<file path="config.mk">
export PLATFORM = ihp-sg13g2
export DESIGN_NAME = uart_rx
export DESIGN_NICKNAME = d
export VERILOG_FILES = /design/src/rtl/uart_pkg.sv /design/src/rtl/uart_sync.sv /design/src/rtl/uart_rx.sv
export SDC_FILE = /design/constraint.sdc
export NUM_CORES = 1
export LEC_CHECK = 0
export BUFFER_PORTS_ARGS = -buffer_cell sg13g2_buf_2
export CAP_MARGIN = 20
export CORE_ASPECT_RATIO = 0.9
export CORE_MARGIN = 20
export CORE_UTILIZATION = 30
export CTS_CLUSTER_SIZE = 8
export DETAILED_ROUTE_END_ITERATION = 6
export GPL_TIMING_DRIVEN = 0
export PLACE_DENSITY = 0.48
export SETUP_SLACK_MARGIN = 0.3
export SYNTH_ARGS = -nofsm -noshare
export SYNTH_HDL_FRONTEND = slang
export SYNTH_SLANG_ARGS = --single-unit
</file>
<file path="constraint.sdc">
create_clock -name i_clk -period 1.05 [get_ports i_clk]
set_input_delay 0.21 -clock i_clk [delete_from_list [all_inputs] [get_ports i_clk]]
set_output_delay 0.21 -clock i_clk [all_outputs]
set_load 0.005 [all_outputs]
</file>
<file path="src/rtl/uart_pkg.sv">
// ============================================================================
// Module      : uart_pkg
// Description : Shared UART state encoding and default framing parameters.
// Revision    : 1.0 - initial release
// ============================================================================
`default_nettype none

package uart_pkg;

    localparam int DEFAULT_OVERSAMPLE = 16;
    localparam int DEFAULT_DATA_BITS  = 8;

    typedef enum logic [2:0] {
        IDLE   = 3'd0,
        START  = 3'd1,
        DATA   = 3'd2,
        PARITY = 3'd3,
        STOP   = 3'd4,
        BREAK  = 3'd5
    } uart_state_t;

endpackage

`default_nettype wire

</file>
<file path="src/rtl/uart_sync.sv">
// ============================================================================
// Module      : uart_sync
// Description : Reset-to-one flop chain bringing the async RXD line into i_clk.
// Revision    : 1.0 - initial release
// ============================================================================
`default_nettype none

module uart_sync #(
    parameter int STAGES = 2
) (
    input  logic i_clk,
    input  logic i_rst,
    input  logic i_d,
    output logic o_q
);

    logic [STAGES-1:0] r_sync;

    always_ff @(posedge i_clk) begin
        if (i_rst) begin
            r_sync <= '1;
        end else begin
            r_sync <= {r_sync[STAGES-2:0], i_d};
        end
    end

    assign o_q = r_sync[STAGES-1];

endmodule

`default_nettype wire

</file>
<file path="src/rtl/uart_rx.sv">
// ============================================================================
// Module      : uart_rx
// Description : Oversampling UART receiver with valid/ready output, framing,
//               overrun and (with UART_RX_PARITY_EN defined) even-parity check.
// Revision    : 1.0 - initial release
// ============================================================================
`default_nettype none

module uart_rx
    import uart_pkg::*;
#(
    parameter int DATA_BITS   = DEFAULT_DATA_BITS,
    parameter int OVERSAMPLE  = DEFAULT_OVERSAMPLE,
    parameter int SYNC_STAGES = 2
) (
    input  logic                 i_clk,
    input  logic                 i_rst,
    input  logic                 i_tick,
    input  logic                 i_rxd,
    output logic [DATA_BITS-1:0] o_data,
    output logic                 o_valid,
    input  logic                 i_ready,
    output logic                 o_busy,
    output logic                 o_frame_err,
    output logic                 o_overrun,
    output logic                 o_parity_err
);

    localparam int PW = $clog2(OVERSAMPLE);
    localparam int BW = $clog2(DATA_BITS + 1);

    localparam logic [PW-1:0] c_phase_last = PW'(OVERSAMPLE - 1);
    localparam logic [PW-1:0] c_phase_mid  = PW'(OVERSAMPLE / 2 - 1);
    localparam logic [BW-1:0] c_bit_last   = BW'(DATA_BITS - 1);

`ifdef UART_RX_PARITY_EN
    localparam uart_state_t c_after_data = PARITY;
`else
    localparam uart_state_t c_after_data = STOP;
`endif

    uart_state_t          r_state;
    logic [PW-1:0]        r_phase;
    logic [BW-1:0]        r_bit_cnt;
    logic [DATA_BITS-1:0] r_shift;
    logic [DATA_BITS-1:0] r_data;
    logic                 r_valid;
    logic                 r_frame_err;
    logic                 r_overrun;
    logic                 w_rxd;
    logic                 w_phase_end;
    logic                 w_par_bad;
    logic                 w_complete;

    uart_sync #(
        .STAGES (SYNC_STAGES)
    ) u_sync (
        .i_clk (i_clk),
        .i_rst (i_rst),
        .i_d   (i_rxd),
        .o_q   (w_rxd)
    );

`ifdef UART_RX_PARITY_EN
    logic r_par_bad;
    logic r_parity_err;
    assign w_par_bad    = r_par_bad;
    assign o_parity_err = r_parity_err;
`else
    assign w_par_bad    = 1'b0;
    assign o_parity_err = 1'b0;
`endif

    assign w_phase_end = (r_phase == c_phase_last);
    // A good stop bit delivers the word unless parity already condemned it.
    assign w_complete  = i_tick && (r_state == STOP) && w_phase_end && w_rxd && !w_par_bad;

    always_ff @(posedge i_clk) begin
        if (i_rst) begin
            r_state     <= IDLE;
            r_phase     <= '0;
            r_bit_cnt   <= '0;
            r_shift     <= '0;
            r_data      <= '0;
            r_valid     <= 1'b0;
            r_frame_err <= 1'b0;
            r_overrun   <= 1'b0;
`ifdef UART_RX_PARITY_EN
            r_par_bad    <= 1'b0;
            r_parity_err <= 1'b0;
`endif
        end else begin
            r_frame_err <= 1'b0;
            r_overrun   <= 1'b0;
`ifdef UART_RX_PARITY_EN
            r_parity_err <= 1'b0;
`endif
            if (w_complete) begin
                if (!r_valid || i_ready) begin
                    r_data  <= r_shift;
                    r_valid <= 1'b1;
                end else begin
                    r_overrun <= 1'b1;
                end
            end else if (r_valid && i_ready) begin
                r_valid <= 1'b0;
            end

            if (i_tick) begin
                case (r_state)
                    IDLE: begin
                        if (!w_rxd) begin
                            r_state <= START;
                            r_phase <= '0;
                        end
                    end
                    START: begin
                        if (r_phase == c_phase_mid) begin
                            if (w_rxd) begin
                                r_state <= IDLE;
                            end else begin
                                r_state   <= DATA;
                                r_phase   <= '0;
                                r_bit_cnt <= '0;
`ifdef UART_RX_PARITY_EN
                                r_par_bad <= 1'b0;
`endif
                            end
                        end else begin
                            r_phase <= r_phase + 1'b1;
                        end
                    end
                    DATA: begin
                        if (w_phase_end) begin
                            r_shift   <= {w_rxd, r_shift[DATA_BITS-1:1]};
                            r_bit_cnt <= r_bit_cnt + 1'b1;
                            r_phase   <= '0;
                            if (r_bit_cnt == c_bit_last) begin
                                r_state <= c_after_data;
                            end
                        end else begin
                            r_phase <= r_phase + 1'b1;
                        end
                    end
`ifdef UART_RX_PARITY_EN
                    PARITY: begin
                        if (w_phase_end) begin
                            r_par_bad <= ^{w_rxd, r_shift};
                            r_phase   <= '0;
                            r_state   <= STOP;
                        end else begin
                            r_phase <= r_phase + 1'b1;
                        end
                    end
`endif
                    STOP: begin
                        if (w_phase_end) begin
                            r_phase <= '0;
`ifdef UART_RX_PARITY_EN
                            r_parity_err <= r_par_bad;
`endif
                            if (w_rxd) begin
                                r_state <= IDLE;
                            end else begin
                                r_frame_err <= 1'b1;
                                r_state     <= BREAK;
                            end
                        end else begin
                            r_phase <= r_phase + 1'b1;
                        end
                    end
                    BREAK: begin
                        // Held-low line must go idle before a new start is accepted.
                        if (w_rxd) begin
                            r_state <= IDLE;
                        end
                    end
                    default: begin
                        r_state <= IDLE;
                    end
                endcase
            end
        end
    end

    assign o_data      = r_data;
    assign o_valid     = r_valid;
    assign o_busy      = (r_state != IDLE);
    assign o_frame_err = r_frame_err;
    assign o_overrun   = r_overrun;

endmodule

`default_nettype wire

</file>
After elaboration in Yosys (flattened, before gate mapping)
Cells that the tools add are included.
- flip-flop bits (word level): 32
- logic and storage cells: 72
- bitwise operators: 4
- $add $sub $neg: 2
- reduce and logical (&&, ||, !) cells: 20
- eq/ne operators: 15
- muxes and demuxes: 22
- operators by type and width (kind ; number):
    $mux W4 ; 6
    $mux W3 ; 7
    $pmux W3 S5 ; 1
    $ne A2 B2 Y1 const B ; 6
    $pmux W4 S3 ; 1
    $add A4 B1 Y4 const B ; 2
    $eq A4 B3 Y1 const B ; 2
    $pmux W4 S2 ; 1
    $reduce_and A7 Y1 ; 1
    $eq A3 B3 Y1 const B ; 2
    $reduce_and A2 Y1 ; 3
    $reduce_bool A3 Y1 ; 2
    $mux W1 ; 5
    $reduce_and A5 Y1 ; 1
    $eq A4 B4 Y1 const B ; 1
    $logic_and A1 B1 Y1 ; 4
    $ne A2 B1 Y1 const B ; 2
    $not A1 Y1 ; 4
    $reduce_bool A2 Y1 ; 2
    $reduce_or A2 Y1 ; 2
    $reduce_or A4 Y1 ; 1
    $eq A3 B1 Y1 const B ; 1
    $eq A3 B2 Y1 const B ; 1
    $logic_not A3 Y1 ; 1
    other kinds (4) ; 4

Longest topological paths before layout
Gate-level depths: netlist of the first run.
- depth after elaboration: 6
- mapped depth: 7

By module
From an unflattened synthesis of the first run, not the netlist that was laid out.
- cells, all modules: 208
- area total of the unflattened synthesis: 3311.1 um^2
- by module, submodules not included (module ; area an instance (um^2) ; times used ; cells each):
    uart_rx ; 3187.7 ; 1 ; 203
    uart_sync ; 123.4 ; 1 ; 5

Worst setup path after synthesis of the first run
Ideal clock, no wire load.
- path kind: reg-to-reg
- start: reg r_phase[3]
- end: reg r_data[0] (netlist: o_data[0])
- data required time: 0.924 ns
- slack: 0.000 ns
- path buffers: 0
- clock period less this slack: 1.050 ns
- setup time: 0.126 ns
- data arrival time: 0.924 ns
- cell stages (with the launch flop): 6
- cells stage by stage: dfrbpq_1 > and4_2 > nand4_1 > nand2b_2 > nand2_1 > a21oi_1
- cells in the longest elaborated chain, start to end: 4
- RTL lines (what ; line ; text):
    start, declared ; uart_rx.sv:43 ; logic [PW-1:0] r_phase;
    start signal, assigned ; uart_rx.sv:130 ; r_phase <= r_phase + 1'b1;
    start signal, assigned ; uart_rx.sv:142 ; r_phase <= r_phase + 1'b1;
    start signal, assigned ; uart_rx.sv:169 ; r_phase <= r_phase + 1'b1;
    $eq A4 B4 Y1 ; uart_rx.sv:74 ; assign w_phase_end = (r_phase == c_phase_last);
    $logic_and A1 B1 Y1 (2 in series) ; uart_rx.sv:76 ; assign w_complete = i_tick && (r_state == STOP) && w_phase_end && w_rxd && !w_par_bad;
    $reduce_and A2 Y1 (no source line) ; -- ;
    end signal, assigned ; uart_rx.sv:100 ; r_data <= r_shift;
    end, declared ; uart_rx.sv:46 ; logic [DATA_BITS-1:0] r_data;
Every way passes these cells.
A chain may end at the register's enable or synchronous reset.

Worst setup path after layout of the first run
- start: reg r_phase[1]
- end: reg r_bit_cnt[1]
- cells in the longest elaborated chain, start to end: 3
- elaborated cells between the ends (all ways): 5
- those cells by class: eq/ne: 4; reduce/logical: 1
- RTL lines (what ; line ; text):
    $eq A4 B3 Y1 or $eq A4 B4 Y1 (tied branches) ; uart_rx.sv:118, uart_rx.sv:74 ;
    $ne A2 B2 Y1 (no source line) ; -- ;
    $reduce_and A5 Y1 (no source line) * ; -- ;
    end signal, assigned ; uart_rx.sv:136 ; r_bit_cnt <= r_bit_cnt + 1'b1;
    end, declared ; uart_rx.sv:44 ; logic [BW-1:0] r_bit_cnt;
Every way passes the cells marked *; elsewhere a longest branch is shown, timed or not.

==> qor.csv, run 1 <==
metric,value,unit
Syn-to-layout area delta,44.39,%
"Largest stage delay, worst path",250,ps
Setup Skew,5.307,ps
CTS Hold Buffers Added,0,
synth warn,1,
switching part of the total,0.1477,
diode count,0,
"Clk Latency, worst-skew pair",220,ps
Final setup viols,9,
core area,8930,sq um
Layout Utilization,0.4653,
syn avg cell area,15.99,sq um
cell internal pwr,2.058,mW
Slew Limit Fails,0,
crit path max fanout,4,
post-route ant nets,0,
critical-path cell list,"buf_1, nand3_1, buf_1, or4_1, o21ai_1, a21oi_1",
initial antenna violation count,0,
Combinational Power Share,0.029,
peak supply drop,4.796,mV
vias per inst,5.118,
GP Congestion,0.4767,
Total Routed Length,5694,microns
P_sw,356.7,uW
fillers,574,
CTS buffer count,9,
share of cells above drive strength 1,0.3484,
PD cells,581.2,nW/um^2
drt drc,0,
initial DRC count,59,
final hold viol count,0,
total grt overflow,0,
CTS tree,built,
router iterations before antenna repair,4,
IO Port Bufs,15,
All-Layer GR Usage,0.04176,
Setup Crit Path Kind,reg2reg,
PnR worst setup slack,-48.97,ps
max cap viols,0,
Cells after DPL,234,
largest net degree at the start of global routing,9,
clock sinks,32,
minimum clock period,1099,ps
Critical Path RT,1150,ps
slew of the pin with the lowest slew margin,275.3,ps
Rows,23,
Worst Setup End Kind,register,
Clock power frac,0.287,
critical path data arrival time,1200,ps
n_taps,0,
Leak Pwr,314.0,nW
Chip Height,132.9,microns
CP Launch Type,register,
max-fanout violation count,0,
final net count,287,
Buf/Inv on CP,2,
"Period Utilization, post-route",1.047,
post-DP HPWL,3682,microns
root buf cell,buf_4,
first-pass GRT wire length,8661,microns
post-synthesis cell count,180,
Slew HR,0.8902,
Syn Std Cell Area,2878,sq um
Initial Utilization,0.3222,
Most used DFF post-synth,dfrbpq_1,
Fin Hold WS,151.4,ps
number of global-route vias before repair,1448,
RR Startpoint,r_phase[1],
launch point of the worst path,r_phase[1],
Synth Register Bits,32,
worst hold path class,in2reg,
"Reg clk slew, reported paths",40,ps
distinct cell type count after synthesis,31,
fmax,909.9,MHz
io pins,18,
failing checks,negative setup slack,
"CP delay by family, top",simple AND/OR/NAND/NOR gates,
setup_tns,-234.0,ps
depth of the CTS H-tree,3,
RSZ-0062 raised after global routing,yes,
Post-Layout Cell Count,287,
Setup Slack @ Placement,-307.7,ps
"most used cell, CP",buf_1,
deepest clock path buffer count,2,
sequential power share,0.684,
min-delay src,i_rxd,
wire per inst,19.84,microns
Vias,1469,
sequential cell area fraction in the yosys report,0.5448,
status,finished with violations,
Die ar.,19040,sq um
critical path's slowest cell,or4_1,
Die W,143.2,microns
-- Yosys cell counts, types with 2 or more instances --
cell type,number,area share
a21o_1,2,0.0088
a21oi_1,31,0.098
a22oi_1,2,0.0075
buf_1,5,0.013
buf_2,2,0.0063
dfrbpq_1,32,0.54
inv_1,5,0.0095
nand2_1,38,0.096
nand2b_1,4,0.013
nand3_1,3,0.0095
nand4_1,3,0.011
nor2_1,12,0.030
nor2b_1,5,0.016
nor3_1,5,0.016
o21ai_1,11,0.035
or2_1,3,0.0095
or4_1,3,0.015
-- power groups by stage --
stage	Combinational, mW	Clock [mW]	Sequential [mW]
2_1_floorplan	0.0361	0	1.67
3_3_place_gp	0.0518	0	1.67
3_5_place_dp	0.0564	0	1.67
4_1_cts	0.0655	0.717	1.65
5_1_grt	0.0807	0.773	1.65
6_report	0.0708	0.693	1.65
-- stage by stage --
| step | instance area [sq um] | power (mW) |
|---|---|---|
| final | 4155 | 2.415 |
| after global routing | 4155 | 2.503 |
| after CTS | 3915 | 2.432 |
| after detailed placement | 3306 | 1.724 |
| after global placement | 3248 | 1.721 |
| after floorplan | 3112 | 1.703 |
-- final timing paths --
path | end | slack, ps | depth (start not counted)
max | r_bit_cnt[1] | -50 | 6
min | u_sync.r_sync[0] | 150 | 2
max reg2reg | r_bit_cnt[1] | -50 | 6
min reg2reg | u_sync.r_sync[1] | 280 | 1
-- layout make-up --
class                   instances  area (sq um)  share of cell area
plain buffers                   8         92.53             0.02227
clock buffers                  16         181.4             0.04367
inverters                       5         29.03            0.006987
multi-input cells             133          1377              0.3314
flip-flops and latches         32          1589              0.3825
tie cells                      33         239.5             0.05764
repair buffers                 60         645.9              0.1555
-- layout by cell type, fill, tap and decap left out, types with 8 or more instances in the layout --
cell type / count
a21oi_1: 18
a21oi_2: 13
buf_1: 44
buf_2: 21
buf_4: 9
buf_8: 8
dfrbpq_1: 20
dfrbpq_2: 12
nand2_1: 18
nand2_2: 21
nor2_1: 9
o21ai_1: 11
tiehi: 32
-- registers in the layout (all words and copies together), names as in the netlist --
name / cells
o_frame_err: 1
u_sync.r_sync: 2
o_data: 8
o_overrun: 1
r_state: 3
r_phase: 4
r_shift: 8
r_bit_cnt: 4
o_valid: 1
-- routing by layer --
layer	vias to the layer above	routed length, microns	share of wire	track usage
Metal5	-	0	0	0
Metal1	812	-	-	-
Metal2	628	3110	0.55	0.09911
Metal3	29	2418	0.42	0.07072
Metal4	0	164	0.029	0
-- worst register-to-register path: stages (launching register included) --
cell and delay (ps):
dfrbpq_2 210, buf_1 100, nand3_1 130, buf_1 100
or4_1 250, o21ai_1 120, a21oi_1 70
-- repair_timing --
action	in CTS	in global routing
pin swaps	28	19
endpoints found under the hold margin	0	0
cloned	0	0
gates resized for setup	44	30
setup buffers	22	15
setup endpoints to repair	31	31
-- logic make-up (layout without fill, tap and decap cells) --
group | after synthesis | count (layout) | synth area share
other | 2 | 33 | 0.005044
DFF | 32 | 32 | 0.5448
buffers and inverters | 13 | 89 | 0.03657
and+or+nand+nor | 85 | 85 | 0.2547
AOI/OAI and AO/OA | 47 | 47 | 0.1538
xor gates and xnor gates | 1 | 1 | 0.005044
No activity file was read; power rests on OpenSTA's default activity.
==> run 2, diff against run 1 <==
Settings changed: SKIP_LAST_GASP from default to 1.
==> run 2 against run 1 <==
The run still ends with negative setup slack unresolved. Routed wire length decreased by 0.14%. Sequential share of layout area barely moved. First-iteration DRC count is 8.5% lower. Combinational power hardly changed. Critical path depth stayed put. Maximum frequency increased by 2.1%. Core utilization shrank 0.26 points. Register-to-register slack improved by 20 ps. Non-clock buffer count is 1 lower. Die area stayed put. Critical path type unchanged. Critical endpoint is now r_state[2]. Largest cell class unchanged. Largest power group unchanged.
==> qor.csv, run 2 (synthesis results as in run 1) <==
metric,value,unit
status,finished with violations,
failing checks,negative setup slack,
depth of the CTS H-tree,3,
Setup Crit Path Kind,reg2reg,
Final setup viols,7,
minimum clock period,1077,ps
dpl cell area,3306,sq um
diode count,0,
Slew Limit Fails,0,
slew of the pin with the lowest slew margin,271.8,ps
deepest clock path buffer count,2,
Worst Setup End Kind,register,
Setup Skew,5.738,ps
IO Port Bufs,15,
fmax,928.9,MHz
PnR worst setup slack,-26.53,ps
router iterations before antenna repair,4,
Die ar.,19040,sq um
post-DP HPWL,3682,microns
"most common cell after layout, fill and taps aside",buf_1,
clock sinks,32,
core area,8930,sq um
share of cells above drive strength 1,0.3252,
Die W,143.2,microns
GP Congestion,0.4767,
number of global-route vias before repair,1448,
setup_tns,-90.52,ps
most frequent cells in the layout,"43 x buf_1, 32 x tiehi, 24 x dfrbpq_1, 21 x nand2_1, 21 x buf_2",
"Clk Latency, worst-skew pair",230,ps
Leak Pwr,314.8,nW
CTS buffer count,9,
Setup Slack @ Placement,-307.7,ps
Total Routed Length,5686,microns
Layout Utilization,0.4626,
crit path max fanout,4,
Syn-to-layout area delta,43.57,%
max-fanout violation count,0,
CTS tree,built,
largest net degree at the start of global routing,9,
final net count,286,
Initial Utilization,0.3222,
vias per inst,5.133,
fillers,574,
n_taps,0,
peak supply drop,3.763,mV
worst hold path class,in2reg,
Slew HR,0.8916,
All-Layer GR Usage,0.04176,
first-pass GRT wire length,8661,microns
CP Launch Type,register,
wire per inst,19.88,microns
Rows,23,
root buf cell,buf_4,
total grt overflow,0,
io pins,18,
initial DRC count,54,
max cap viols,0,
Chip Height,132.9,microns
drt drc,0,
"Reg clk slew, reported paths",40,ps
Vias,1468,
critical path data arrival time,1170,ps
post-route cell area,4131,sq um
final hold viol count,0,
"Period Utilization, post-route",1.025,
post-route ant nets,0,
final total power,2.416,mW
initial antenna violation count,0,
CTS Hold Buffers Added,0,
PD cells,584.9,nW/um^2
Critical Path RT,1140,ps
RSZ-0062 raised after global routing,yes,
==> run 2: cell types whose count changed in the layout (fill, tap and decap cells not counted), sizes merged <==
cell / before / now
buf: 84 / 83
==> run 2: worst paths after layout <==
path / endpoint / startpoint / slack (ps) / cells past startpoint
setup / recovery: r_state[2] / r_phase[1] / -30 / 6
hold / removal: u_sync.r_sync[0] / i_rxd / 150 / 2
setup reg to reg: r_state[2] / r_phase[1] / -30 / 6
hold reg to reg: u_sync.r_sync[1] / u_sync.r_sync[0] / 280 / 1
==> run 2: metrics by stage <==
stage,hold WS [ps],std cells
global route,128.5,286
finish,150.2,286
floorplan,266.5,211
global placement,268.9,226
detailed placement,271.2,234
CTS,138.0,272
==> run 2: layer usage <==
layer	part of all wire	GRT usage	wire, microns	vias up
Metal5	0	0	0	-
Metal4	0.031	0	175	0
Metal3	0.43	0.07072	2461	32
Metal2	0.54	0.09911	3049	624
Metal1	-	-	-	812
==> run 2: worst max-delay path, cell delays in order (launching register included) <==
cell and delay [ps]:
dfrbpq_2 200, and4_2 220, buf_1 80, nand4_1 100
buf_2 120, or3_1 150, a21oi_2 80
==> run 2: report_power, final <==
group | internal [mW] | total (mW) | switching [mW]
logic | 0.0226 | 0.0711 | 0.0485
clock network | 0.388 | 0.695 | 0.307
registers | 1.65 | 1.65 | 0.00352
total | 2.06 | 2.42 | 0.359
==> run 2: what timing repair did <==
action / in CTS / in global routing
endpoints found under the setup margin: 31 / 31
pin swaps: 27 / 20
setup buffers: 22 / 14
resized for setup: 44 / 23
==> run 2: layout make-up <==
type	instances	area, sq um	share of cell area
timing repair buffer	59	638.7	0.1546
sequential	32	1582	0.3830
tie	33	239.5	0.05797
buffer	8	92.53	0.02240
clock buffer	16	181.4	0.04392
multi-input combinational	133	1368	0.3311
inverter	5	29.03	0.007027
